## config.mk

```make
export PLATFORM = ihp-sg13g2
export DESIGN_NAME = xbus_protocol_monitor
export DESIGN_NICKNAME = d
export VERILOG_FILES = /design/src/rtl/xbus_protocol_monitor.sv
export SDC_FILE = /design/constraint.sdc
export NUM_CORES = 1
export LEC_CHECK = 0
export BUFFER_PORTS_ARGS = -buffer_cell sg13g2_buf_2
export CORE_ASPECT_RATIO = 1.2
export CORE_UTILIZATION = 40
export CTS_CLUSTER_SIZE = 8
export DETAILED_ROUTE_END_ITERATION = 6
export PLACE_DENSITY = 0.67
export SLEW_MARGIN = 20
export SYNTH_ARGS = -nofsm -noshare
export SYNTH_HDL_FRONTEND = slang
export SYNTH_SLANG_ARGS = --single-unit
```

## constraint.sdc

```tcl
create_clock -name clk_i -period 2.17 [get_ports clk_i]
set_input_delay 0.1085 -clock clk_i [delete_from_list [all_inputs] [get_ports clk_i]]
set_output_delay 0.1085 -clock clk_i [all_outputs]
set_load 0.02 [all_outputs]
```

## src/rtl/xbus_protocol_monitor.sv

```systemverilog
// Passive Wishbone-b4 (XBUS) protocol monitor: per-transaction FSM, sticky violation flags,
// saturating counters. Define XBUS_MON_LAT_STATS_EN to add lat_min_o / lat_max_o latency statistics.
module xbus_protocol_monitor #(
  parameter int ADDR_W  = 32,
  parameter int DATA_W  = 32,
  parameter int TIMEOUT = 255,
  parameter int CNT_W   = 16
) (
  input  logic                clk_i,
  input  logic                rstn_i,
  input  logic [ADDR_W-1:0]   xbus_adr_o,
  input  logic [DATA_W-1:0]   xbus_dat_o,
  input  logic                xbus_we_o,
  input  logic [DATA_W/8-1:0] xbus_sel_o,
  input  logic                xbus_stb_o,
  input  logic                xbus_cyc_o,
  input  logic                xbus_ack_i,
  input  logic                xbus_err_i,
  input  logic                clr_i,
  output logic                busy_o,
  output logic [6:0]          viol_o,
  output logic                viol_pulse_o,
  output logic [CNT_W-1:0]    txn_cnt_o,
  output logic [CNT_W-1:0]    err_cnt_o
`ifdef XBUS_MON_LAT_STATS_EN
  ,
  output logic [CNT_W-1:0]    lat_min_o,
  output logic [CNT_W-1:0]    lat_max_o
`endif
);

  localparam int SEL_W = DATA_W / 8;
  localparam logic [CNT_W-1:0] CNT_MAX = {CNT_W{1'b1}};
  localparam logic [CNT_W-1:0] TO_VAL  = CNT_W'(TIMEOUT);

  typedef enum logic [1:0] {IDLE, BUSY, HANG} state_e;

  state_e              state_q, state_d;
  logic [ADDR_W-1:0]   adr_q, adr_d;
  logic [DATA_W-1:0]   dat_q, dat_d;
  logic                we_q, we_d;
  logic [SEL_W-1:0]    sel_q, sel_d;
  logic [CNT_W-1:0]    wait_q, wait_d, wait_inc;
  logic [6:0]          viol_q, viol_d, flags;
  logic                pulse_q, pulse_d;
  logic [CNT_W-1:0]    txn_q, txn_d, err_q, err_d;
  logic                rsp, done;

  always_comb begin
    state_d  = state_q;
    adr_d    = adr_q;
    dat_d    = dat_q;
    we_d     = we_q;
    sel_d    = sel_q;
    wait_d   = wait_q;
    flags    = '0;
    done     = 1'b0;
    rsp      = xbus_ack_i | xbus_err_i;
    // Saturating so the latency stays meaningful when the timeout check is disabled.
    wait_inc = (wait_q == CNT_MAX) ? wait_q : wait_q + CNT_W'(1);
    flags[0] = xbus_ack_i & xbus_err_i;
    flags[4] = xbus_stb_o & ~xbus_cyc_o;
    case (state_q)
      IDLE: begin
        flags[1] = rsp;
        if (xbus_stb_o && xbus_cyc_o) begin
          adr_d   = xbus_adr_o;
          dat_d   = xbus_dat_o;
          we_d    = xbus_we_o;
          sel_d   = xbus_sel_o;
          wait_d  = '0;
          state_d = BUSY;
        end
      end
      BUSY: begin
        flags[2] = xbus_stb_o;
        flags[6] = xbus_cyc_o & ((xbus_adr_o != adr_q) | (xbus_we_o != we_q) |
                                 (xbus_sel_o != sel_q) | (we_q & (xbus_dat_o != dat_q)));
        if (rsp) begin
          done    = 1'b1;
          state_d = IDLE;
        end else if (!xbus_cyc_o) begin
          flags[3] = 1'b1;
          state_d  = IDLE;
        end else begin
          wait_d = wait_inc;
          if ((TIMEOUT != 0) && (wait_inc == TO_VAL)) begin
            flags[5] = 1'b1;
            state_d  = HANG;
          end
        end
      end
      HANG: begin
        flags[1] = rsp;
        if (!xbus_cyc_o) state_d = IDLE;
      end
      default: state_d = IDLE;
    endcase

    // The pulse reflects newly raised bits even when clr_i wipes them this cycle.
    pulse_d = |(flags & ~viol_q);
    viol_d  = clr_i ? '0 : (viol_q | flags);
    txn_d   = clr_i ? '0 : ((done && txn_q != CNT_MAX) ? txn_q + CNT_W'(1) : txn_q);
    err_d   = clr_i ? '0 : ((done && xbus_err_i && err_q != CNT_MAX) ? err_q + CNT_W'(1) : err_q);
  end

  always_ff @(posedge clk_i or negedge rstn_i) begin
    if (!rstn_i) begin
      state_q <= IDLE;
      adr_q   <= '0;
      dat_q   <= '0;
      we_q    <= 1'b0;
      sel_q   <= '0;
      wait_q  <= '0;
      viol_q  <= '0;
      pulse_q <= 1'b0;
      txn_q   <= '0;
      err_q   <= '0;
    end else begin
      state_q <= state_d;
      adr_q   <= adr_d;
      dat_q   <= dat_d;
      we_q    <= we_d;
      sel_q   <= sel_d;
      wait_q  <= wait_d;
      viol_q  <= viol_d;
      pulse_q <= pulse_d;
      txn_q   <= txn_d;
      err_q   <= err_d;
    end
  end

  assign busy_o       = (state_q == BUSY) || (state_q == HANG);
  assign viol_o       = viol_q;
  assign viol_pulse_o = pulse_q;
  assign txn_cnt_o    = txn_q;
  assign err_cnt_o    = err_q;

`ifdef XBUS_MON_LAT_STATS_EN
  logic [CNT_W-1:0] lat_min_q, lat_min_d, lat_max_q, lat_max_d;

  always_comb begin
    lat_min_d = lat_min_q;
    lat_max_d = lat_max_q;
    if (clr_i) begin
      lat_min_d = CNT_MAX;
      lat_max_d = '0;
    end else if (done) begin
      if (wait_inc < lat_min_q) lat_min_d = wait_inc;
      if (wait_inc > lat_max_q) lat_max_d = wait_inc;
    end
  end

  always_ff @(posedge clk_i or negedge rstn_i) begin
    if (!rstn_i) begin
      lat_min_q <= CNT_MAX;
      lat_max_q <= '0;
    end else begin
      lat_min_q <= lat_min_d;
      lat_max_q <= lat_max_d;
    end
  end

  assign lat_min_o = lat_min_q;
  assign lat_max_o = lat_max_q;
`endif

endmodule

```

==> reports/results.txt, run 1 <==
status -> complete, but fails checks
failing checks -> max-fanout violations
DRT Pass-1 Iters -> 6
Die ar. -> 0.04156 mm2
Yosys reg bits -> 127
GR Util All Layers -> 7.465%
CTS tree -> built
Most used DFF post-synth -> dfrbpq_1
R2R Setup Slk -> 0.39 ns
drt wl/cell -> 27.27 um
normalized max-slew margin -> 78.75%
Setup violations, final -> 0
n_diodes -> 0
design area -> 0.01532 mm2
# clock sinks -> 127
Slew Viols, Final -> 0
post-synthesis compound-gate area fraction -> 4.092%
RSZ-0062 raised after global routing -> false
cells on worst reg2reg path -> 6
Hold Vio Cnt, Final -> 0
share of cells above drive strength 1 -> 21.08%
first-pass GRT wire length -> 36,120 um
Setup CP Type -> reg2reg
worst skew pair latency -> 0.37 ns
root buffer cell -> buf_8
Hold Path Class -> in2reg
WP data arrival -> 2.03 ns
number of global-route vias before repair -> 5,387
clock-pin transition on the worst setup and hold timing paths -> 0.02 ns
Max Buffers Root-to-Sink -> 3
crit path capture type -> flip-flop
GR Overflow Total -> 0
Initial Util -> 40.87%
hold path start -> xbus_err_i
top post-synthesis cells by area -> dfrbpq_1 55%, mux2_1 11%, xnor2_1 9.4%
number of tap instances -> 0
startpoint types -> flip-flop
Fmax achieved -> 560.3 MHz
area post-placement -> 0.01258 mm2
worst-path maximum fanout -> 8
antenna-violating nets left -> 0
post-DP HPWL -> 16,330 um
Via density -> 5.995
Reg-to-Reg Start -> state_q[0]
vias -> 4,976
largest area contributor in the synthesized netlist -> dfrbpq_1
syn_nets -> 643
largest net degree at the start of global routing -> 17
worst vdd ir -> 0.004113 V
CTS resizes -> 0
PwrDens -> 477.7 mW/mm2
Crit path required time -> 2.41 ns
chip height -> 219.9 um
Post-Route Skew -> 0.004434 ns
Die Span X -> 189.1 um
H-tree levels -> 5
leakage -> 0.9242 uW
setup_tns -> 0 ns
CTS hold repair buffers -> 74
core footprint -> 0.02787 mm2
synth warn -> 1
Max-Cap Viols -> 0
Final Critical Period -> 1.785 ns
CTS buffer count -> 49
initial antenna violation count -> 0
xor and xnor area share after synthesis -> 12.49%
Synth top area share -> 54.62%
nets -> 907
boundary pin count -> 117
Syn Area/Cell -> 20.09 um2
I/O Buffers -> 116
Setup Fix Bufs, Post-CTS -> 0
row count -> 48
Worst-Margin Slew -> 0.5328 ns
RePlAce Congestion -> 0.5347
multiplexer share of the synthesized area -> 11.31%
reg-to-reg critical path endpoint -> adr_q[29]
DRT iter0 DRCs -> 293
Area Growth Syn to Fin -> 34.47%
largest family of logic cells by synthesized area -> simple AND/OR/NAND/NOR gates
Hold Path End -> viol_o[3]
post-synthesis simple-gate area fraction -> 15.05%
final worst-path cycle share -> 82.25%
Netlist cell types -> 29
Post-Syn Area -> 0.01139 mm2
total power -> 7317 uW
Mapped Cells -> 567
max-fanout violation count -> 1
drc violations -> 0
sequential fraction of the synthesis area -> 54.62%
worst hold stages -> 4
DRT Wirelength -> 22,630 um
cell type report:
class	count	area, um2
Sequential cell	127	6222
Multi-Input combinational cell	402	4892
Clock buffer	49	1504
Fill cell	1418	12550
Timing Repair Buffer	236	2613
Inverter	15	81.65
Clock inverter	1	5.443
power breakdown:
group | total, uW | switching (uW) | internal (uW)
sequential | 3630 | 124 | 3500
clock | 3040 | 862 | 2180
combinational | 646 | 246 | 400
total | 7320 | 1230 | 6080
cells by family (layout without fill, tap and decap cells):
| family | count (synthesis) | in the layout |
|---|---|---|
| xor+xnor | 98 | 98 |
| buf+inv | 38 | 301 |
| compound gates | 49 | 49 |
| mux | 71 | 71 |
| simple gates | 184 | 184 |
| flops | 127 | 127 |
cell usage in the layout, fill, tap and decap left out, types with 8 or more instances in the layout:
cell / instances
nor2_1: 51
inv_1: 16
dfrbpq_1: 127
xor2_1: 24
nor4_1: 8
buf_2: 121
nand2_1: 22
buf_16: 16
xnor2_1: 74
dlygate4sd3_1: 75
and2_1: 15
and4_1: 8
o21ai_1: 16
nand3_1: 19
buf_1: 40
mux2_1: 71
buf_8: 33
nand4_1: 30
a21oi_1: 25
stage by stage:
stage	setup WS [ns]	cells	util, %	hold slack, ns
global placement	0.5143	705	45.15	0.2828
floorplan	0.8035	567	-	0.2055
detailed placement	0.4159	705	45.15	0.2811
finish	0.3851	830	54.96	0.09663
global route	0.2097	830	54.96	0.09514
CTS	0.4299	829	54.90	0.002562
cell usage after synthesis, drive strengths merged, types with 8 or more instances:
library cell / n
nand2: 22
a21oi: 26
o21ai: 16
and4: 8
nand4: 30
xor2: 24
buf: 23
mux2: 71
nor4: 10
nand3: 19
inv: 15
nor2: 51
and2: 15
xnor2: 74
dfrbpq: 127
state kept, by name (all words and copies together) (netlist names):
register and count:
wait_q 16, dat_q 32, sel_q 4, txn_cnt_o 16, viol_pulse_o 1, adr_q 32, state_q 2, viol_o 7
err_cnt_o 16, we_q 1
layer usage:
layer	wire, um	GRT usage [%]
Metal4	223	0.03245
Metal3	9783	11.24
Metal2	12620	19.55
Metal5	0	0
worst max-delay path by stage:
stage,startpoint,to,cells past startpoint
after floorplan,err_cnt_o[0],err_cnt_o[12],7
after global placement,state_q[0],dat_q[11],6
after CTS,state_q[0],adr_q[29],6
final,state_q[0],adr_q[29],6
after detailed placement,state_q[0],adr_q[29],6
after global routing,state_q[0],dat_q[25],6
worst max-delay path, stage by stage (launching register included):
cell	delay, ns
dfrbpq_1	0.24
nor2b_2	0.22
nand3_1	0.29
nand2_1	0.26
buf_2	0.20
buf_1	0.24
mux2_1	0.22
(Power assumes the default switching activity.)
==> run 2, diff against run 1 <==
ABC_AREA = 1   (was default)
PLACE_DENSITY = 0.7   (was 0.67)
clock period = 1.4 ns   (was 2.17 ns; I/O delays follow)
==> run 2 against run 1 <==
Net effect:
- combinational power up 48%
- clock skew up 0.0073 ns
- routed wire length up 1.9%
- highest routed layer unchanged
- maximum frequency up 20%
- cell count up 17%
- worst setup slack worse by 0.47 ns
- worst hold slack better by 0.15 ns
- critical path depth up 6
- core utilization up 3.0 points
- die area down 0.53%
- synthesized cell count up 12%
- the flow finishes with violations (max-fanout violations, negative setup slack)
- design area up 5.2%
==> reports/results.txt, run 2 <==
top post-synthesis cells by area -> dfrbpq_1 55%, mux2_1 8.5%, xor2_1 4.6% (was dfrbpq_1 55%, mux2_1 11%, xnor2_1 9.4%)
Worst-Margin Slew -> 0.2374 ns (was 0.5328 ns)
Hold Vio Cnt, Final -> 0 (unchanged)
Max-Cap Viols -> 0 (unchanged)
leakage -> 0.8712 uW (was 0.9242 uW)
Via density -> 5.527 (was 5.995)
RePlAce Congestion -> 0.5409 (was 0.5347)
FILL cells -> 1,387 (was 1,418)
CTS buffer count -> 49 (unchanged)
RSZ-0062 raised after global routing -> true (was false)
cell count after placement -> 836 (was 705)
Most used DFF post-synth -> dfrbpq_1 (unchanged)
Die Span X -> 188.6 um (was 189.1 um)
Post-Route Skew -> 0.01174 ns (was 0.004434 ns)
worst-path maximum fanout -> 4 (was 8)
Flop pwr share -> 49.3% (was 49.6%)
syn_nets -> 711 (was 643)
drt wl/cell -> 23.68 um (was 27.27 um)
Setup CP Type -> reg2reg (unchanged)
normalized max-slew margin -> 90.53% (was 78.75%)
boundary pin count -> 117 (unchanged)
sequential fraction of the synthesis area -> 54.97% (was 54.62%)
row count -> 48 (unchanged)
clock power share -> 42.1% (was 41.6%)
DRT Pass-1 Iters -> 4 (was 6)
share of cells above drive strength 1 -> 23.82% (was 21.08%)
Netlist cell types -> 26 (was 29)
slowest CP cell -> o21ai_1 (was nand3_1)
worst vdd ir -> 0.007714 V (was 0.004113 V)
Synth top area share -> 54.97% (was 54.62%)
area post-placement -> 0.01307 mm2 (was 0.01258 mm2)
largest net degree at the start of global routing -> 17 (unchanged)
Mapped Cells -> 635 (was 567)
CP cell instances -> nand2_2 -> nor3_2 -> nand4_1 -> nor3_2 -> nand4_1 -> buf_4 -> buf_1 -> o21ai_1 -> nor2_2 -> nand2_2 -> nor3_2 -> nand2b_1 (was nor2b_2 -> nand3_1 -> nand2_1 -> buf_2 -> buf_1 -> mux2_1)
vias -> 5,383 (was 4,976)
Internal -> 9319 uW (was 6084 uW)
combinational share of power -> 8.5% (was 8.8%)
number of tap instances -> 0 (unchanged)
initial antenna violation count -> 0 (unchanged)
worst skew pair latency -> 0.37 ns (about the same)
nets -> 1,050 (was 907)
GR Util All Layers -> 7.513% (was 7.465%)
Setup violations, final -> 16 (was 0)
Hold Path Class -> in2reg (unchanged)
fin util -> 57.97% (was 54.96%)
first-pass GRT wire length -> 36,060 um (was 36,120 um)
commonest non-fill, non-tap cell in the layout -> buf_2 (was dfrbpq_1)
chip height -> 219.3 um (was 219.9 um)
H-tree levels -> 5 (unchanged)
pre-CTS setup slack -> -0.1365 ns (was 0.4159 ns)
crit path capture type -> flip-flop (unchanged)
Initial Util -> 40.74% (was 40.87%)
Post-synth top cells -> 127 x dfrbpq_1, 70 x inv_1, 68 x nor2_1 (was 127 x dfrbpq_1, 74 x xnor2_1, 71 x mux2_1)
n_diodes -> 0 (unchanged)
Area Growth Syn to Fin -> 42.30% (was 34.47%)
startpoint types -> flip-flop (unchanged)
PnR worst setup slack -> -0.08970 ns (was 0.3851 ns)
post-DP HPWL -> 16,500 um (was 16,330 um)
largest stage delay on the critical path -> 0.19 ns (was 0.29 ns)
Slew Viols, Final -> 0 (unchanged)
Layout Cells excl Fill -> 974 (was 830)
synth warn -> 1 (unchanged)
Crit path required time -> 1.64 ns (was 2.41 ns)
Final Critical Period -> 1.490 ns (was 1.785 ns)
setup_tns -> -0.7315 ns (was 0 ns)
most frequent cells in the layout -> 134 x buf_2, 124 x dfrbpq_1, 90 x buf_1 (was 127 x dfrbpq_1, 121 x buf_2, 75 x dlygate4sd3_1)
Yosys reg bits -> 127 (unchanged)
antenna-violating nets left -> 0 (unchanged)
number of global-route vias before repair -> 5,633 (was 5,387)
status -> complete, but fails checks (unchanged)
Syn Area/Cell -> 17.82 um2 (was 20.09 um2)
drc violations -> 0 (unchanged)
biggest regs -> adr_q (32), dat_q (32) (unchanged)
I/O Buffers -> 116 (unchanged)
root buffer cell -> buf_8 (unchanged)
largest area contributor in the synthesized netlist -> dfrbpq_1 (unchanged)
switching pwr -> 1875 uW (was 1232 uW)
Post-Syn Area -> 0.01132 mm2 (was 0.01139 mm2)
WP data arrival -> 1.73 ns (was 2.03 ns)
# clock sinks -> 127 (unchanged)
core footprint -> 0.02778 mm2 (was 0.02787 mm2)
GR Overflow Total -> 0 (unchanged)
failing checks -> max-fanout violations, negative setup slack (was max-fanout violations)
clock-pin transition on the worst setup and hold timing paths -> 0.02 ns (about the same)
max-fanout violation count -> 1 (unchanged)
design area -> 0.01611 mm2 (was 0.01532 mm2)
Max Buffers Root-to-Sink -> 3 (unchanged)
PwrDens -> 695.1 mW/mm2 (was 477.7 mW/mm2)
DRT Wirelength -> 23,070 um (was 22,630 um)
Die ar. -> 0.04134 mm2 (was 0.04156 mm2)
count leader, synth -> dfrbpq_1 (unchanged)
DRT iter0 DRCs -> 246 (was 293)
Top cell by count, worst path -> nor3_2
Switching Fraction -> 16.75% (was 16.83%)
final worst-path cycle share -> 106.4% (was 82.25%)
CTS tree -> built (unchanged)
Fmax achieved -> 671.3 MHz (was 560.3 MHz)
==> run 2: stage by stage <==
stage / total power (uW) / hold WS [ns]
2_1_floorplan: 6032 / 0.1670
3_3_place_gp: 6338 / 0.2473
3_5_place_dp: 6357 / 0.2494
4_1_cts: 11240 / 0.009877
5_1_grt: 11570 / 0.2258
6_report: 11200 / 0.2467
==> run 2: repair_timing <==
| action | 4_1_cts | 5_1_grt |
|---|---|---|
| gates cloned | 0 | 0 |
| hold endpoints to repair | 82 | 2 |
| resized for setup | 6 | 35 |
| setup buffers | 4 | 7 |
| endpoints found under the setup margin | 15 | 35 |
| hold buffers | 75 | 1 |
| pin swaps | 3 | 12 |
==> run 2: worst paths after layout <==
path,from,end,slack [ns],cells after the start
min in group asynchronous,rstn_i,wait_q[9],0.37,2
setup / recovery,wait_q[0],state_q[1],-0.09,12
hold reg to reg,txn_cnt_o[1],txn_cnt_o[1],0.30,2
hold / removal,clr_i,err_cnt_o[3],0.25,3
max in group asynchronous,rstn_i,dat_q[29],0.57,4
setup reg to reg,wait_q[0],state_q[1],-0.09,12
==> run 2: kinds of logic after synthesis <==
kind of cell | synth area share [%]
AO/OA/AOI/OAI | 7.277
XOR/XNOR | 7.695
buffers and inverters | 4.521
flip-flops | 54.97
multiplexers | 8.496
AND/OR/NAND/NOR | 17.04
==> run 2: power by group through the flow <==
stage | Clock, uW | Combinational, uW | Sequential [uW]
floorplan | 0 | 507 | 5530
global placement | 0 | 791 | 5550
detailed placement | 0 | 813 | 5540
CTS | 4780 | 935 | 5520
global route | 4970 | 1050 | 5550
finish | 4720 | 954 | 5520
==> run 2: worst max-delay path, delay by kind of cell (launching register included) <==
| kind | cells | cell delay (ns) |
|---|---|---|
| flip-flops | 1 | 0.18 |
| buffers and inverters | 2 | 0.18 |
| AND/OR/NAND/NOR | 9 | 0.81 |
| AO/OA/AOI/OAI | 1 | 0.19 |
==> run 2: metal layers <==
metal   share of wire, %  track usage [%]  vias up  wire length, um
Metal5                 0                0        -                0
Metal4               2.0                0        0              451
Metal3                41            11.18       77             9465
Metal2                57            19.90     2374            13150
Metal1                 -                -     2932                -
==> run 2: cell type report <==
type                            instances  area, um2  area share (%)
Inverter                               71      399.2           2.478
Clock inverter                          1      5.443         0.03380
Timing Repair Buffer                  304       3193           19.83
Multi-Input combinational cell        421       4770           29.62
Clock buffer                           50       1511           9.384
Sequential cell                       127       6227           38.66
==> run 3, diff against run 2 <==
CELL_PAD_IN_SITES_DETAIL_PLACEMENT = 1   (was default)
CELL_PAD_IN_SITES_GLOBAL_PLACEMENT = 1   (was default)
PLACE_DENSITY = 0.82   (was 0.7)
==> run 3 against run 2 <==
Net effect:
- the run still ends with max-fanout violations, negative setup slack unresolved
- maximum frequency decreased by 20%
- power increased by 3.3%
- global-route usage increased by 2.8 points
- flip-flop and latch count unchanged
- register-to-register slack got worse by 0.38 ns
- sequential power increased by 1%
- clock power increased by 3%
- routed wire length increased by 51%
- combinational power increased by 15%
- non-clock buffer count increased by 17
- largest cell class unchanged
==> reports/results.txt, run 3 (same netlist as run 2, synthesis figures left out) <==
status -> complete, but fails checks (unchanged)
failing checks -> max-fanout violations, negative setup slack (unchanged)
worst skew pair latency -> 0.37 ns (about the same)
nets -> 1,067 (was 1,050)
fin util -> 58.76% (was 57.97%)
RePlAce Congestion -> 0.5440 (was 0.5409)
Initial Util -> 40.74% (unchanged)
Post-Route Skew -> 0.006248 ns (was 0.01174 ns)
crit path capture type -> flip-flop (unchanged)
CTS tree -> built (unchanged)
Reg-to-Reg Start -> wait_q[1] (was wait_q[0])
initial antenna violation count -> 0 (unchanged)
most frequent cells in the layout -> 129 x buf_2, 124 x dfrbpq_1, 110 x buf_1 (was 134 x buf_2, 124 x dfrbpq_1, 90 x buf_1)
CTS buffer count -> 49 (unchanged)
Die ar. -> 0.04134 mm2 (unchanged)
Hold Vio Cnt, Final -> 0 (unchanged)
core footprint -> 0.02778 mm2 (unchanged)
H-tree levels -> 5 (unchanged)
startpoint types -> flip-flop (unchanged)
drt wl/cell -> 35.06 um (was 23.68 um)
row count -> 48 (unchanged)
leakage -> 0.7448 uW (was 0.8712 uW)
setup_tns -> -8.046 ns (was -0.7315 ns)
number of global-route vias before repair -> 6,488 (was 5,633)
largest stage delay on the critical path -> 0.19 ns (about the same)
WP data arrival -> 2.11 ns (was 1.73 ns)
root buffer cell -> buf_8 (unchanged)
worst vdd ir -> 0.01338 V (was 0.007714 V)
max-fanout violation count -> 1 (unchanged)
Hold Path Class -> in2reg (unchanged)
PnR worst setup slack -> -0.4737 ns (was -0.08970 ns)
GR Util All Layers -> 10.27% (was 7.513%)
CP cell instances -> nand2_2 -> nor3_2 -> nand4_1 -> nor3_2 -> nand4_1 -> buf_2 -> nor3_2 -> nand3_1 -> buf_8 -> buf_8 -> a21o_1 -> o21ai_1 (was nand2_2 -> nor3_2 -> nand4_1 -> nor3_2 -> nand4_1 -> buf_4 -> buf_1 -> o21ai_1 -> nor2_2 -> nand2_2 -> nor3_2 -> nand2b_1)
Via density -> 6.425 (was 5.527)
Worst Setup SP -> wait_q[1] (was wait_q[0])
chip height -> 219.3 um (unchanged)
WP buf/inv -> 3 (was 2)
number of tap instances -> 0 (unchanged)
hold path start -> clr_i (unchanged)
antenna-violating nets left -> 0 (unchanged)
vias -> 6,367 (was 5,383)
slowest CP cell -> nand4_1 (was o21ai_1)
# clock sinks -> 127 (unchanged)
Slew Viols, Final -> 0 (unchanged)
cells on worst reg2reg path -> 12 (unchanged)
DRT Pass-1 Iters -> 4 (unchanged)
Top cell by count, worst path -> nor3_2 (unchanged)
Area Growth Syn to Fin -> 44.23% (was 42.30%)
n_diodes -> 0 (unchanged)
largest net degree at the start of global routing -> 17 (unchanged)
post-DP HPWL -> 18,130 um (was 16,500 um)
Final Critical Period -> 1.874 ns (was 1.490 ns)
Worst-Margin Slew -> 0.3177 ns (was 0.2374 ns)
GR Overflow Total -> 0 (unchanged)
Worst path depth -> 12 (unchanged)
biggest regs -> adr_q (32), dat_q (32) (unchanged)
worst hold stages -> 3 (unchanged)
FILL cells -> 1,743 (was 1,387)
Fmax achieved -> 533.7 MHz (was 671.3 MHz)
commonest non-fill, non-tap cell in the layout -> buf_2 (unchanged)
Max-Cap Viols -> 0 (unchanged)
delay-heaviest family, CP -> simple AND/OR/NAND/NOR gates (unchanged)
first-pass GRT wire length -> 48,120 um (was 36,060 um)
Setup violations, final -> 21 (was 16)
drc violations -> 0 (unchanged)
worst-path maximum fanout -> 6 (was 4)
Max Buffers Root-to-Sink -> 3 (unchanged)
normalized max-slew margin -> 87.33% (was 90.53%)
RSZ-0062 raised after global routing -> true (unchanged)
Crit path required time -> 1.63 ns (was 1.64 ns)
DRT iter0 DRCs -> 416 (was 246)
Setup CP Type -> reg2reg (unchanged)
share of cells above drive strength 1 -> 24.42% (was 23.82%)
worst hold margin -> 0.03028 ns (was 0.2467 ns)
Die Span X -> 188.6 um (unchanged)
boundary pin count -> 117 (unchanged)
clock-pin transition on the worst setup and hold timing paths -> 0.03 ns (was 0.02 ns)
DRT Wirelength -> 34,740 um (was 23,070 um)
PwrDens -> 708.5 mW/mm2 (was 695.1 mW/mm2)
final worst-path cycle share -> 133.8% (was 106.4%)
I/O Buffers -> 116 (unchanged)
## run 3: area by class of cell
| class | instances | area, um2 | share of cell area (%) |
|---|---|---|---|
| Sequential cell | 127 | 6227 | 38.15 |
| Clock buffer | 50 | 1511 | 9.259 |
| Multi-Input combinational cell | 421 | 4783 | 29.30 |
| Timing Repair Buffer | 321 | 3364 | 20.61 |
| Clock inverter | 1 | 5.443 | 0.03334 |
| Inverter | 71 | 433.6 | 2.656 |
## run 3: final timing paths
path | slack [ns] | to
hold reg to reg | 0.31 | txn_cnt_o[1]
hold / removal | 0.03 | txn_cnt_o[1]
setup reg to reg | -0.47 | wait_q[8]
setup / recovery | -0.47 | wait_q[8]
min in group asynchronous | 0.08 | adr_q[2]
max in group asynchronous | 0.88 | txn_cnt_o[5]
## run 3: power by group
group          switching (uW)  total [uW]  internal (uW)
Combinational             532        1100            569
Clock                    1490        4880           3390
Sequential                218        5580           5360
Total                    2240       11600           9330
## run 3: repair_timing
action | CTS | global route
endpoints found under the setup margin | 23 | 41
pin swaps | 9 | 22
cloned | 0 | 0
setup buffers | 7 | 16
resized for setup | 16 | 48
hold buffers | 74 | 0
endpoints found under the hold margin | 75 | 0
## run 3: per-layer routing
layer / wire [um] / track usage [%] / share of wire [%]
Metal2: 19730 / 28.64 / 57
Metal3: 12830 / 13.50 / 37
Metal4: 2156 / 0.9029 / 6.2
Metal5: 19 / 0 / 0.055
## run 3: metrics by stage
step	cell area (um2)	std cells	setup slack, ns	power, uW
global placement	13150	846	-0.07529	6348
finish	16320	991	-0.4737	11570
floorplan	11330	635	-0.2638	6032
global route	16320	991	-0.5861	11830
detailed placement	13150	846	-0.1435	6381
CTS	16000	978	-0.1030	11300
## run 3: worst register-to-register path, delay by kind of cell, from the launching register on
family | cells | stage delay, ns
AND/OR/NAND/NOR | 7 | 1.01
flip-flops | 1 | 0.18
AO/OA/AOI/OAI | 2 | 0.17
buffers and inverters | 3 | 0.36
